[src/rtl/seq_alu_pkg.sv]
// Shared opcodes, FSM states and flag helpers for the sequential ALU.
package alu_pkg;

  localparam logic [2:0] OP_ADD   = 3'b000;
  localparam logic [2:0] OP_SUB   = 3'b001;
  localparam logic [2:0] OP_OR    = 3'b010;
  localparam logic [2:0] OP_NAND  = 3'b011;
  localparam logic [2:0] OP_SHIFT = 3'b100;
  localparam logic [2:0] OP_MUL   = 3'b101;

  typedef enum logic {
    S_IDLE = 1'b0,
    S_MUL  = 1'b1
  } state_t;

  // Two's-complement overflow from operand and result sign bits.
  function automatic logic add_ovf(input logic a_msb, input logic b_msb, input logic r_msb);
    return (a_msb == b_msb) && (r_msb != a_msb);
  endfunction

  function automatic logic sub_ovf(input logic a_msb, input logic b_msb, input logic r_msb);
    return (a_msb != b_msb) && (r_msb != a_msb);
  endfunction

endpackage

[src/rtl/seq_alu_if.sv]
// Request/result bundle between the datapath controller and the sequential ALU.
interface seq_alu_if #(
  parameter int WIDTH = 8
);
  logic             start;
  logic [2:0]       ALUOp;
  logic [WIDTH-1:0] in1;
  logic [WIDTH-1:0] in2;
  logic [WIDTH-1:0] out;
  logic             N;
  logic             Z;
  logic             C;
  logic             V;
  logic             busy;
  logic             done;

  modport master (
    output start, ALUOp, in1, in2,
    input  out, N, Z, C, V, busy, done
  );

  modport slave (
    input  start, ALUOp, in1, in2,
    output out, N, Z, C, V, busy, done
  );
endinterface

[src/rtl/seq_alu_mul.sv]
// Shift-add multiplier datapath: one multiplier bit per cycle after load.
module seq_mul #(
  parameter int WIDTH = 8
) (
  input  logic               clock,
  input  logic               reset,
  input  logic               load,
  input  logic [WIDTH-1:0]   a,
  input  logic [WIDTH-1:0]   b,
  output logic [2*WIDTH-1:0] product,
  output logic               last
);

  localparam int CW = $clog2(WIDTH);

  logic [WIDTH-1:0]   mcand_r;
  logic [WIDTH-1:0]   mplier_r;
  logic [2*WIDTH-1:0] acc_r;
  logic [CW-1:0]      count_r;
  logic               active_r;
  logic [WIDTH:0]     sum_s;
  logic [2*WIDTH-1:0] acc_next_s;

  // One iteration: conditional add into the high half, then shift right keeping the carry.
  always_comb begin
    sum_s      = {1'b0, acc_r[2*WIDTH-1:WIDTH]}
               + (mplier_r[0] ? {1'b0, mcand_r} : {(WIDTH+1){1'b0}});
    acc_next_s = {sum_s, acc_r[WIDTH-1:1]};
  end

  // product is the accumulator after the current iteration, so the caller
  // can capture the final value on the same edge that completes it.
  assign product = acc_next_s;
  assign last    = active_r && (count_r == CW'(WIDTH - 1));

  // Operand load and iteration state.
  always_ff @(posedge clock) begin
    if (reset) begin
      mcand_r  <= {WIDTH{1'b0}};
      mplier_r <= {WIDTH{1'b0}};
      acc_r    <= {(2*WIDTH){1'b0}};
      count_r  <= {CW{1'b0}};
      active_r <= 1'b0;
    end else if (load) begin
      mcand_r  <= a;
      mplier_r <= b;
      acc_r    <= {(2*WIDTH){1'b0}};
      count_r  <= {CW{1'b0}};
      active_r <= 1'b1;
    end else if (active_r) begin
      acc_r    <= acc_next_s;
      mplier_r <= mplier_r >> 1;
      count_r  <= count_r + CW'(1);
      active_r <= ~last;
    end
  end

endmodule

[src/rtl/seq_alu.sv]
// Registered ALU: single-cycle logic/arith/shift ops plus a WIDTH-cycle multiply.
module seq_alu
  import alu_pkg::*;
#(
  parameter int WIDTH = 8,
  parameter int SHW   = $clog2(WIDTH)
) (
  input  logic       clock,
  input  logic       reset,
  seq_alu_if.slave   bus
);

  state_t             state_r;
  state_t             state_next_s;
  logic [WIDTH-1:0]   out_r;
  logic               n_r, z_r, c_r, v_r, busy_r, done_r;

  logic [WIDTH:0]     add_s, sub_s, shl_s, shr_s;
  logic [SHW-1:0]     shamt_s;
  logic [WIDTH-1:0]   res_s, fin_res_s;
  logic               c_s, v_s, fin_c_s, fin_v_s;
  logic               load_s, capture_s, sel_mul_s;
  logic [2*WIDTH-1:0] product_s;
  logic               mul_last_s;

  seq_mul #(.WIDTH(WIDTH)) u_mul (
    .clock   (clock),
    .reset   (reset),
    .load    (load_s),
    .a       (bus.in1),
    .b       (bus.in2),
    .product (product_s),
    .last    (mul_last_s)
  );

  // Single-cycle operations; the extra top bit of each wide result is the carry/shift-out.
  always_comb begin
    shamt_s = bus.in2[SHW-1:0];
    add_s   = {1'b0, bus.in1} + {1'b0, bus.in2};
    sub_s   = {1'b0, bus.in1} - {1'b0, bus.in2};
    shl_s   = {1'b0, bus.in1} << shamt_s;
    shr_s   = {bus.in1, 1'b0} >> shamt_s;
    res_s   = {WIDTH{1'b0}};
    c_s     = 1'b0;
    v_s     = 1'b0;
    case (bus.ALUOp)
      OP_ADD: begin
        res_s = add_s[WIDTH-1:0];
        c_s   = add_s[WIDTH];
        v_s   = add_ovf(bus.in1[WIDTH-1], bus.in2[WIDTH-1], add_s[WIDTH-1]);
      end
      OP_SUB: begin
        res_s = sub_s[WIDTH-1:0];
        c_s   = ~sub_s[WIDTH];
        v_s   = sub_ovf(bus.in1[WIDTH-1], bus.in2[WIDTH-1], sub_s[WIDTH-1]);
      end
      OP_OR:   res_s = bus.in1 | bus.in2;
      OP_NAND: res_s = ~(bus.in1 & bus.in2);
      OP_SHIFT: begin
        if (bus.in2[SHW]) begin
          res_s = shl_s[WIDTH-1:0];
          c_s   = shl_s[WIDTH];
        end else begin
          res_s = shr_s[WIDTH:1];
          c_s   = shr_s[0];
        end
      end
      default: res_s = {WIDTH{1'b0}};
    endcase
  end

  // FSM next state and capture controls.
  always_comb begin
    state_next_s = state_r;
    load_s       = 1'b0;
    capture_s    = 1'b0;
    sel_mul_s    = 1'b0;
    case (state_r)
      S_IDLE: begin
        if (bus.start) begin
          if (bus.ALUOp == OP_MUL) begin
            load_s       = 1'b1;
            state_next_s = S_MUL;
          end else begin
            capture_s    = 1'b1;
          end
        end else begin
          state_next_s = S_IDLE;
        end
      end
      S_MUL: begin
        if (mul_last_s) begin
          capture_s    = 1'b1;
          sel_mul_s    = 1'b1;
          state_next_s = S_IDLE;
        end else begin
          state_next_s = S_MUL;
        end
      end
      default: state_next_s = S_IDLE;
    endcase
  end

  // Result source: multiplier on completion, otherwise the single-cycle path.
  always_comb begin
    fin_res_s = sel_mul_s ? product_s[WIDTH-1:0] : res_s;
    fin_c_s   = sel_mul_s ? (|product_s[2*WIDTH-1:WIDTH]) : c_s;
    fin_v_s   = sel_mul_s ? 1'b0 : v_s;
  end

  // State, result and flag registers; results hold until the next capture.
  always_ff @(posedge clock) begin
    if (reset) begin
      state_r <= S_IDLE;
      out_r   <= {WIDTH{1'b0}};
      n_r     <= 1'b0;
      z_r     <= 1'b1;
      c_r     <= 1'b0;
      v_r     <= 1'b0;
      busy_r  <= 1'b0;
      done_r  <= 1'b0;
    end else begin
      state_r <= state_next_s;
      busy_r  <= (state_next_s == S_MUL);
      done_r  <= capture_s;
      if (capture_s) begin
        out_r <= fin_res_s;
        n_r   <= fin_res_s[WIDTH-1];
        z_r   <= (fin_res_s == {WIDTH{1'b0}});
        c_r   <= fin_c_s;
        v_r   <= fin_v_s;
      end
    end
  end

  assign bus.out  = out_r;
  assign bus.N    = n_r;
  assign bus.Z    = z_r;
  assign bus.C    = c_r;
  assign bus.V    = v_r;
  assign bus.busy = busy_r;
  assign bus.done = done_r;

endmodule

[src/flat_wrapper.sv]
// flat-port wrapper written by rule: the top's interface ports become plain ports
module seq_alu_flat import alu_pkg::*;
#(
  parameter int WIDTH = 8,
  parameter int SHW   = $clog2(WIDTH)
)
  (clock, reset, bus_start, bus_ALUOp, bus_in1, bus_in2, bus_out, bus_N, bus_Z, bus_C, bus_V, bus_busy, bus_done);
  seq_alu_if #(.WIDTH(WIDTH)) bus_i ();
  input  logic clock;
  input  logic reset;
  input wire logic [$bits(bus_i.start)-1:0] bus_start;
  input wire logic [$bits(bus_i.ALUOp)-1:0] bus_ALUOp;
  input wire logic [$bits(bus_i.in1)-1:0] bus_in1;
  input wire logic [$bits(bus_i.in2)-1:0] bus_in2;
  output wire logic [$bits(bus_i.out)-1:0] bus_out;
  output wire logic [$bits(bus_i.N)-1:0] bus_N;
  output wire logic [$bits(bus_i.Z)-1:0] bus_Z;
  output wire logic [$bits(bus_i.C)-1:0] bus_C;
  output wire logic [$bits(bus_i.V)-1:0] bus_V;
  output wire logic [$bits(bus_i.busy)-1:0] bus_busy;
  output wire logic [$bits(bus_i.done)-1:0] bus_done;
  assign bus_i.start = bus_start;
  assign bus_i.ALUOp = bus_ALUOp;
  assign bus_i.in1 = bus_in1;
  assign bus_i.in2 = bus_in2;
  assign bus_out = bus_i.out;
  assign bus_N = bus_i.N;
  assign bus_Z = bus_i.Z;
  assign bus_C = bus_i.C;
  assign bus_V = bus_i.V;
  assign bus_busy = bus_i.busy;
  assign bus_done = bus_i.done;
  seq_alu #(.WIDTH(WIDTH), .SHW(SHW)) u_core (.clock(clock), .reset(reset), .bus(bus_i));
endmodule
[config.mk]
export PLATFORM = ihp-sg13g2
export DESIGN_NAME = seq_alu_flat
export DESIGN_NICKNAME = d
export VERILOG_FILES = /design/src/rtl/seq_alu_pkg.sv /design/src/rtl/seq_alu_if.sv /design/src/rtl/seq_alu_mul.sv /design/src/rtl/seq_alu.sv /design/src/flat_wrapper.sv
export SDC_FILE = /design/constraint.sdc
export NUM_CORES = 1
export LEC_CHECK = 0
export BUFFER_PORTS_ARGS = -buffer_cell sg13g2_buf_2
export CORE_ASPECT_RATIO = 0.75
export CORE_UTILIZATION = 60
export CTS_BUF_LIST = sg13g2_buf_2 sg13g2_buf_4 sg13g2_buf_8
export CTS_CLUSTER_DIAMETER = 60
export DETAILED_ROUTE_END_ITERATION = 8
export PLACE_DENSITY = 0.84
export SETUP_SLACK_MARGIN = 0.05
export SLEW_MARGIN = 10
export SYNTH_ARGS = -nofsm -noshare
export SYNTH_HDL_FRONTEND = slang
export SYNTH_SLANG_ARGS = --single-unit
[constraint.sdc]
create_clock -name clock -period 2.2 [get_ports clock]
set_input_delay 0.44 -clock clock [delete_from_list [all_inputs] [get_ports clock]]
set_output_delay 0.44 -clock clock [all_outputs]
set_load 0.05 [all_outputs]
# --- After elaboration in Yosys (flattened, before gate mapping) ---
# Cells that the tools add are included.
totals:
  reg_bits: 50
  inputBits: 22
  output_inout_bits: 14
  wordCells: 65
op_classes:
  addsub: 4
  eq_ne: 10
  shift: 2
  mux: 23
  n_bitwise: 6
  reduce_logical: 8
op_table:
  columns: ["cell", "n"]
  rows:
  - ["$mux W8", 5]
  - ["$pmux W8 S5", 1]
  - ["$mux W1", 13]
  - ["$add A8 B8 Y9", 1]
  - ["$add A8 B9 Y9", 1]
  - ["$eq A3 B3 Y1 const B", 3]
  - ["$shl A8 B3 Y9", 1]
  - ["$shr A9 B3 Y9", 1]
  - ["$sub A8 B8 Y9", 1]
  - ["$and A8 B8 Y8", 1]
  - ["$logic_not A8 Y1", 1]
  - ["$not A8 Y8", 1]
  - ["$or A8 B8 Y8", 1]
  - ["$reduce_or A8 Y1", 1]
  - ["$eq A3 B2 Y1 const B", 2]
  - ["$pmux W1 S2", 3]
  - ["$add A3 B1 Y3 const B", 1]
  - ["$eq A3 B1 Y1 const B", 1]
  - ["$logic_and A1 B1 Y1", 3]
  - ["$logic_not A3 Y1", 1]
  - ["$ne A1 B1 Y1", 3]
  - ["$not A1 Y1", 3]
  - ["$pmux W1 S3", 1]
  - ["$reduce_bool A2 Y1", 1]
  - ["2 further kinds", 2]

# --- Longest topological paths before layout ---
# Gate-level depths: netlist of the first run.
logic_depth:
  word_depth: 6
  ltp_mapped: 12

# --- Hierarchy ---
# A second synthesis of the first run with hierarchy kept.
unflattened:
  cells_unflattened: 638
  area_unflattened_um2: 8287.5
by_module_without_submodules:
  columns: ["mod", "n_inst", "cells_each", "area_each_um2", "seq_area_each_um2"]
  rows:
  - ["seq_alu", 1, 390, 4562.7, 636.9]
  - ["seq_mul", 1, 248, 3724.8, 1714.6]

# --- Worst setup path before layout of the first run ---
# Ideal clock, no wire load.
synth_path:
  path_kind: "in2reg"
  from: "input bus_in2[0]"
  to: "register u_core.z_r, in the netlist u_core.bus.Z"
  setup_time_ns: 0.119
  arrival_time_ns: 1.712
  required_ns: 2.081
  path_slack_ns: 0.369
  stages: 11
  path_buffers: 2
  cell_sequence: "buf_16 > nor2b_2 > a221oi_1 > buf_4 > o21ai_1 > nand3_1 > o21ai_1 > a221oi_1 > or4_1 > a221oi_1 > nand2b_1"
synth_via:
  elab_chain_cells: 5
  word_cells_on_any_way: 11
  cone_classes: "add/sub: 2; shift: 2; mux: 3; bitwise: 3; reduce/logical: 1"
synth_lines:
  columns: ["item", "line_no", "rtl"]
  rows:
  - ["start, declared", "flat_wrapper.sv:14", "input wire logic [$bits(bus_i.in2)-1:0] bus_in2;"]
  - ["branches (longest 2 deep; another with $sub A8 B8 Y9)", null, null]
  - ["$pmux W8 S5 (*)", "seq_alu.sv:46", "case (bus.ALUOp)"]
  - ["$mux W8 (*)", "seq_alu.sv:106", "fin_res_s = sel_mul_s ? product_s[WIDTH-1:0] : res_s;"]
  - ["$logic_not A8 Y1 (*)", "seq_alu.sv:129", "z_r <= (fin_res_s == {WIDTH{1'b0}});"]
  - ["end signal, assigned", "seq_alu.sv:129", null]
  - ["end, declared", "seq_alu.sv:16", "logic n_r, z_r, c_r, v_r, busy_r, done_r;"]
# Mark *: on every way between the ends.
# A chain may end at the register's enable or synchronous reset.

# --- Final worst setup path of the first run ---
layout_path:
  from: "input bus_in2[1]"
  to: "register u_core.z_r, in the netlist u_core.bus.Z"
# Same word-level chain as after synthesis.

==> results of run 1 <==
## cells in the mapped netlist (8+ instances only)
library cell	instances
nor2_1	76
nand2_1	63
dfrbpq_1	48
a21oi_1	47
o21ai_1	43
buf_1	34
and2_1	32
mux2_1	32
nor3_1	29
nand2b_1	25
inv_1	20
nand3_1	19
a221oi_1	16
buf_2	14
a22oi_1	13
xor2_1	12
nand4_1	10
nor2b_1	10
xnor2_1	8
## cell families (layout without fill, tap and decap cells)
| family | Yosys count | in the layout | share of synthesized area |
|---|---|---|---|
| buffers and inverters | 71 | 129 | 0.0725 |
| DFF | 48 | 48 | 0.301 |
| and+or+nand+nor | 299 | 299 | 0.331 |
| AOI/OAI and AO/OA | 126 | 126 | 0.164 |
| xor gates and xnor gates | 20 | 20 | 0.0372 |
| other | 1 | 48 | 0.000929 |
| muxes | 36 | 36 | 0.0938 |
## sequential cells by signal, summed over array words and instances, names as in the netlist
name and flops:
u_core.bus.V 1, u_core.u_mul.mcand_r 8, u_core.bus.N 1, u_core.bus.done 1, u_core.bus.out 7, u_core.state_r 1
u_core.u_mul.active_r 1, u_core.bus.C 1, u_core.bus.Z 1, u_core.u_mul.acc_r 15, u_core.u_mul.mplier_r 8, u_core.u_mul.count_r 3
## area by class of cell
class | instances | area, µm²
Multi-Input combinational cell | 481 | 4890
Fill cell | 620 | 3760
Sequential cell | 48 | 2350
Timing Repair Buffer | 100 | 793
Tie cell | 48 | 348
Clock buffer | 9 | 131
Inverter | 20 | 109
## power by group through the flow
stage          registers (mW)  clock network [mW]  logic (mW)
2_1_floorplan            1.26                   0       0.268
3_3_place_gp             1.24                   0       0.375
3_5_place_dp             1.24                   0       0.386
4_1_cts                  1.23               0.350       0.388
5_1_grt                  1.23               0.378       0.432
6_report                 1.23               0.342       0.399
## routing by layer
| metal | GRT usage | part of all wire |
|---|---|---|
| Metal2 | 0.261 | 0.45 |
| Metal3 | 0.179 | 0.46 |
| Metal4 | 0.00420 | 0.077 |
| Metal5 | 0.00141 | 0.013 |
## worst max-delay path: stages
cell and delay [ns]:
buf_2 0.07, buf_1 0.16, buf_1 0.18, mux4_1 0.20, a22oi_1 0.11, nor3_1 0.07, nor4_1 0.18, o21ai_1 0.13
a221oi_1 0.19, nand4_1 0.15, a221oi_1 0.11, nand2b_1 0.09
## path summary, 6_finish.rpt
check | endpoint | depth (start not counted) | startpoint
min reg2reg | u_core.bus.out[3] | 2 | u_core.bus.out[3]
max reg2reg | u_core.u_mul.acc_r[15] | 9 | u_core.u_mul.acc_r[8]
max | u_core.bus.Z | 12 | bus_in2[1]
min | u_core.bus.out[3] | 2 | u_core.bus.out[3]
## stage by stage
step	worst slack, ns	instances	area [µm²]	total power [mW]
after detailed placement	0.0760	697	8490	1.63
final	0.235	706	8620	1.97
after floorplan	0.369	648	8150	1.53
after global placement	0.0911	697	8490	1.62
after CTS	0.314	706	8620	1.96
after global routing	0.100	706	8620	2.04
==> results.json, run 1 <==
{
  "synth_cell_types": 34,
  "route.vias.total": 4747,
  "synth_top_area_cell": "dfrbpq_1",
  "setup_violations": 0,
  "synth_ff_type": "dfrbpq_1",
  "grt-ovfl-total": 0,
  "holdWs_ns": 0.301,
  "num_antenna_cells": 0,
  "ys_seq_area_frac": 0.301,
  "worst_pin_slew_ns": 0.409,
  "routedLengthmetal2_um": 8000,
  "fp.coreArea_um2": 12400,
  "fmax_mhz": 509,
  "final_common_cell": "nor2_1",
  "cp.arrival_ns": 2.08,
  "power.density_nw_per_um2": 228,
  "slew_headroom": 0.837,
  "hp-class": "reg2reg",
  "dieArea_um2": 22300,
  "row_count": 25,
  "slew_viol_final": 0,
  "tap-cell-count": 0,
  "critPathLaunchType": "input pin",
  "grt_max_degree": 9,
  "switching_share": 0.230,
  "io_pins": 36,
  "grt_pass1_vias": 4551,
  "max-vdd-ir-drop_uv": 1710,
  "hold_buffers": 0,
  "p_clk_frac": 0.174,
  "place.gp.congestion": 0.578,
  "wl_metal3_um": 8110,
  "syn_inst": 601,
  "layout.nets": 730,
  "port-buffer-count": 35,
  "final.setup.tns_ns": 0,
  "crit_fanout": 6,
  "cts_root_buf": "buf_4",
  "crit_type": "in2reg",
  "postRouteAntennaNets": 0,
  "drtPass1Iterations": 5,
  "min_period_over_period": 0.893,
  "grt_antenna_before_repair": 0,
  "drive_gt1_frac": 0.0680,
  "synthTopCellsByArea": "dfrbpq_1, mux2_1, nor2_1",
  "r2r_slack_ns": 0.37,
  "netlist.area_leader.share": 0.301,
  "drtIter0Drc": 544,
  "drv_cap": 0,
  "p_int_mw": 1.51,
  "fanout_violations": 0,
  "grt_pass1_wl_um": 28500,
  "netlist_area_um2": 7810,
  "grtUsageTotal": 0.109,
  "yosys_warnings": 1,
  "clock-sinks": 48,
  "wl_per_cell_um": 25.1,
  "period_needed_ns": 1.96,
  "pwr-share-seq": 0.623,
  "die_w_um": 167,
  "hold_viol": 0,
  "p_comb_frac": 0.203,
  "p_leak_nw": 273,
  "p_switching_mw": 0.453,
  "fin_util": 0.696,
  "cts_buffers": 9,
  "cts_tree": "built",
  "dpl.hpwl_um": 14300,
  "clockBufferDepth": 2,
  "htree_levels": 3,
  "worstPathRequired_ns": 2.32,
  "synth_seq_cells": 48,
  "end_kind": "flip-flop",
  "syn2layout_area_growth_pct": 10.3,
  "skew_ns": 0.00403,
  "drc": 0,
  "finalWirelength_um": 17700,
  "cts.clk_slew.worst_paths_ns": 0.04,
  "final_cell_mix": "nor2_1, nand2_1, buf_1, dfrbpq_1, tiehi",
  "avgSynthCellArea_um2": 13.0,
  "viasPerCell": 6.72,
  "die_y_um": 134,
  "wl_metal4_um": 1370,
  "clock_latency_ns": 0.23,
  "cts_resized": 0,
  "rsz0062_at_grt": "false",
  "start_util": 0.631,
  "outcome": "completed",
  "cts_setup_buffers": 0
}
(Power assumes the default switching activity.)
==> run 2: changes to the inputs <==
SYNTH_HIERARCHICAL = 1   (was not set)
==> results.json, run 2 <==
{
  "outcome": "completed",
  "die_y_um": 137,
  "period_needed_ns": 1.97,
  "viasPerCell": 6.54,
  "place.gp.congestion": 0.528,
  "cts_root_buf": "buf_4",
  "route.vias.total": 4817,
  "io_pins": 36,
  "grt_pass1_wl_um": 29500,
  "hold_viol": 0,
  "clock-sinks": 48,
  "wl_per_cell_um": 24.6,
  "num_antenna_cells": 0,
  "max-vdd-ir-drop_uv": 2990,
  "crit_fanout": 4,
  "slew_viol_final": 0,
  "crit_type": "reg2reg",
  "nFillCells": 707,
  "clock_latency_ns": 0.23,
  "layout.nets": 761,
  "grtUsageTotal": 0.108,
  "worst_pin_slew_ns": 0.334,
  "cts_tree": "built",
  "regMostFlops": "u_core/u_mul/acc_r",
  "p_comb_frac": 0.214,
  "drv_cap": 0,
  "fmax_mhz": 507,
  "drtPass1Iterations": 5,
  "critPathLaunchType": "flip-flop",
  "synth_ff_type": "dfrbpq_1",
  "synth_seq_cells": 48,
  "yosysMostFrequentCell": "nand2_1",
  "fp.coreArea_um2": 13300,
  "row_count": 26,
  "fanout_violations": 0,
  "port-buffer-count": 35,
  "fin_util": 0.679,
  "synthTopCellsByCount": "nand2_1, nor2_1, a21oi_1",
  "clockBufferDepth": 2,
  "cp.arrival_ns": 2.08,
  "p_clk_frac": 0.170,
  "worstPathRequired_ns": 2.31,
  "final.setup.tns_ns": 0,
  "p_int_mw": 1.53,
  "skew_ns": 0.00575,
  "avgSynthCellArea_um2": 13.0,
  "syn_inst": 638,
  "synth_top_area_cell": "dfrbpq_1",
  "seq_area_um2": 2350,
  "slew_headroom": 0.867,
  "multi_input_area_um2": 5220,
  "netlist_area_um2": 8290,
  "dp_slack_ns": 0.0656,
  "dieArea_um2": 23400,
  "min_period_over_period": 0.897,
  "netlist.area_leader.share": 0.284,
  "yosys_warnings": 5,
  "switching_share": 0.229,
  "end_kind": "flip-flop",
  "power.total_mw": 1.98,
  "cts.clk_slew.worst_paths_ns": 0.05,
  "grt_antenna_before_repair": 0,
  "tap-cell-count": 0,
  "grt-ovfl-total": 0,
  "final_common_cell": "nand2_1",
  "drc": 0,
  "drtIter0Drc": 500,
  "postRouteAntennaNets": 0,
  "grt_max_degree": 9,
  "final_cell_mix": "nand2_1, buf_1, nor2_1, a21oi_1",
  "drive_gt1_frac": 0.0841,
  "p_switching_mw": 0.455,
  "dpl.hpwl_um": 14800,
  "hp-class": "reg2reg",
  "cts_buffers": 9,
  "die_w_um": 171,
  "ys_seq_area_frac": 0.284,
  "setup_violations": 0,
  "p_leak_nw": 301,
  "pwr-share-seq": 0.616,
  "grt_pass1_vias": 4754,
  "power.density_nw_per_um2": 219,
  "rsz0062_at_grt": "false",
  "start_util": 0.623,
  "fin_ws_ns": 0.226,
  "synth_cell_types": 38,
  "syn2layout_area_growth_pct": 8.95,
  "finalWirelength_um": 18100,
  "htree_levels": 3,
  "largest_reg_flops": 15,
  "synthTopCellsByArea": "dfrbpq_1, nand2_1, mux2_1"
}
-- run 2: power groups by stage --
stage | registers (mW) | logic, mW | clock network (mW)
2_1_floorplan | 1.26 | 0.287 | 0
3_3_place_gp | 1.24 | 0.400 | 0
3_5_place_dp | 1.24 | 0.412 | 0
4_1_cts | 1.22 | 0.414 | 0.343
5_1_grt | 1.22 | 0.461 | 0.378
6_report | 1.22 | 0.424 | 0.336
-- run 2: kinds of logic after synthesis --
group | count (synthesis) | share of synthesized area
DFF | 48 | 0.284
muxes | 39 | 0.0950
AOI/OAI and AO/OA | 130 | 0.163
other | 2 | 0.00175
xor gates and xnor gates | 27 | 0.0473
buffers and inverters | 80 | 0.0852
and+or+nand+nor | 312 | 0.324
-- run 2: per-stage QoR --
stage | cells | hold WS [ns] | instance area (µm²)
after global placement | 726 | 0.285 | 8880
after CTS | 735 | 0.309 | 9010
final | 737 | 0.308 | 9030
after detailed placement | 726 | 0.297 | 8880
after global routing | 737 | 0.325 | 9030
after floorplan | 684 | 0.281 | 8620
-- run 2: final timing paths --
kind	startpoint	end	slack (ns)	cells after the start
min reg2reg	u_core/bus.out[6]	u_core/bus.out[6]	0.31	2
max reg2reg	u_core/u_mul/acc_r[8]	u_core/bus.C	0.23	14
max	u_core/u_mul/acc_r[8]	u_core/bus.C	0.23	14
min	u_core/bus.out[6]	u_core/bus.out[6]	0.31	2
-- run 2: critical path: stages, from the launching register on --
cell and delay (ns):
dfrbpq_1 0.23, a22oi_1 0.12, o21ai_1 0.21, nand2_1 0.12, a221oi_1 0.15, buf_2 0.13, buf_1 0.08, xnor2_1 0.10
nor2_1 0.06, xor2_1 0.10, nor4_1 0.22, nand3_1 0.14, nor2b_1 0.10, o21ai_1 0.04, a21oi_1 0.05
-- run 2: per-layer routing --
metal   global-route usage  wire length, µm  part of all wire  vias to the layer above
Metal1                   -                -                 -                     2390
Metal2               0.256             8270              0.46                     2203
Metal3               0.182             8760              0.48                      220
Metal4             0.00343             1080             0.060                        4
Metal5                   0               17           0.00094                        -
-- run 2: final cells by class --
cell class | instances | share of cell area
Clock buffer | 9 | 0.0145
Inverter | 17 | 0.0108
Multi-Input combinational cell | 508 | 0.578
Sequential cell | 48 | 0.260
Tie cell | 48 | 0.0386
Timing Repair Buffer | 107 | 0.0981
-- run 2: what timing repair did --
item,4_1_cts,5_1_grt
setup endpoints to repair,0,1
hold buffers,0,0
resized for setup,0,0
setup buffers,0,2
==> run 3: changes to the inputs <==
CORE_ASPECT_RATIO = not set   (was 0.75)
SYNTH_HIERARCHICAL = not set   (was 1)
==> results.json, run 3 (synthesis gave the netlist of run 1 again) <==
{
  "outcome": "completed",
  "worstPathRequired_ns": 2.31,
  "row_count": 29,
  "hp-class": "reg2reg",
  "dp_cells": 693,
  "fin_util": 0.689,
  "hold_viol": 0,
  "fin_ws_ns": 0.284,
  "hold_start": "u_core.bus.out[5]",
  "grt-ovfl-total": 0,
  "postRouteAntennaNets": 0,
  "dpl.hpwl_um": 13800,
  "fmax_mhz": 522,
  "largest_reg_flops": 15,
  "drc": 0,
  "fanout_violations": 0,
  "syn2layout_area_growth_pct": 9.94,
  "clockBufferDepth": 2,
  "cts_resized": 0,
  "place.gp.congestion": 0.516,
  "reg.largest.list": "u_core.u_mul.acc_r (15), u_core.u_mul.mcand_r (8), u_core.u_mul.mplier_r (8)",
  "r2r_slack_ns": 0.50,
  "grtUsageTotal": 0.105,
  "critPathLaunchType": "input pin",
  "route.vias.total": 4560,
  "clock_latency_ns": 0.23,
  "critical_path_buf_inv_count": 4,
  "drtPass1Iterations": 5,
  "crit_path_max_incr_delay_ns": 0.20,
  "htree_levels": 3,
  "metal3_usage": 0.151,
  "finalWirelength_um": 16800,
  "cp_slowest_cell": "buf_1",
  "final_common_cell": "nor2_1",
  "fin_cells": 702,
  "cp.arrival_ns": 2.03,
  "drv_cap": 0,
  "die_w_um": 149,
  "power.density_nw_per_um2": 227,
  "num_antenna_cells": 0,
  "final_cell_mix": "nor2_1, nand2_1, buf_1, dfrbpq_1, tiehi",
  "worst_pin_slew_ns": 0.333,
  "fp.coreArea_um2": 12500,
  "port-buffer-count": 35,
  "drive_gt1_frac": 0.0670,
  "slew_viol_final": 0,
  "crit_fanout": 8,
  "hold_buffers": 0,
  "die_y_um": 149,
  "p_leak_nw": 273,
  "drtIter0Drc": 447,
  "reg2reg_from": "u_core.u_mul.acc_r[8]",
  "setup_violations": 0,
  "period_needed_ns": 1.92,
  "regMostFlops": "u_core.u_mul.acc_r",
  "skew_ns": 0.00326,
  "max-vdd-ir-drop_uv": 3750,
  "start_util": 0.627,
  "io_pins": 36,
  "cts_tree": "built",
  "grt_pass1_wl_um": 27300,
  "tap-cell-count": 0,
  "slew_headroom": 0.867,
  "cts_buffers": 9,
  "crit_path_start": "bus_in2[1]",
  "cts.clk_slew.worst_paths_ns": 0.05,
  "cp_cell_sequence": "buf_2, buf_1, buf_1, buf_1, nor2_1, nand2_1, o21ai_1, a221oi_1, a22oi_1, a221oi_1, nand4_1, a221oi_1, nand2b_1",
  "rsz0062_at_grt": "false",
  "layout.nets": 726,
  "clock-sinks": 48,
  "grt.busiest_layer": "Metal2",
  "min_period_over_period": 0.871,
  "viasPerCell": 6.50,
  "grt_antenna_before_repair": 0,
  "final.setup.tns_ns": 0,
  "nFillCells": 665,
  "power.total_mw": 1.95,
  "grt_max_degree": 9,
  "grt_pass1_vias": 4508,
  "crit_type": "in2reg",
  "cts_root_buf": "buf_4",
  "groute.layer.metal2.usage": 0.273,
  "dieArea_um2": 22200,
  "wl_per_cell_um": 23.9,
  "use_metal4": 0.0114,
  "dp_slack_ns": 0.0973,
  "cpLargestDelayFamily": "buffers and inverters",
  "end_kind": "flip-flop",
  "cts_setup_buffers": 0
}
-- run 3: per-stage QoR --
stage | area [µm²] | hold WS [ns]
floorplan | 8150 | 0.283
global placement | 8460 | 0.281
detailed placement | 8460 | 0.288
CTS | 8590 | 0.300
global route | 8590 | 0.317
finish | 8590 | 0.298
-- run 3: tightest hold or removal path, cell delays in order, from the launching register on --
cell,delay [ns]
dfrbpq_1,0.18
nand2_1,0.03
a21oi_1,0.05
-- run 3: area by class of cell --
type / instances / area (µm²) / share of cell area
inverter: 20 / 109 / 0.0127
sequential: 48 / 2350 / 0.274
clock buffer: 9 / 131 / 0.0152
tie: 48 / 348 / 0.0406
multi-input combinational: 481 / 4890 / 0.569
timing repair buffer: 96 / 762 / 0.0887
-- run 3: where the power goes --
| group | total [mW] | switching [mW] | internal, mW |
|---|---|---|---|
| Combinational | 0.394 | 0.243 | 0.151 |
| Clock | 0.330 | 0.180 | 0.150 |
| Sequential | 1.23 | 0.0138 | 1.21 |
| Total | 1.95 | 0.437 | 1.51 |
-- run 3: final timing paths --
kind                            cells after the start                      to
worst max register to register                      9  u_core.u_mul.acc_r[15]
worst max-delay path                               13            u_core.bus.Z
worst min-delay path                                2       u_core.bus.out[5]
worst min register to register                      2       u_core.bus.out[5]
-- run 3: routing by layer --
layer | share of wire | wire length, µm
Metal3 | 0.41 | 6790
Metal2 | 0.51 | 8580
Metal4 | 0.080 | 1340
Metal5 | 0.0023 | 39
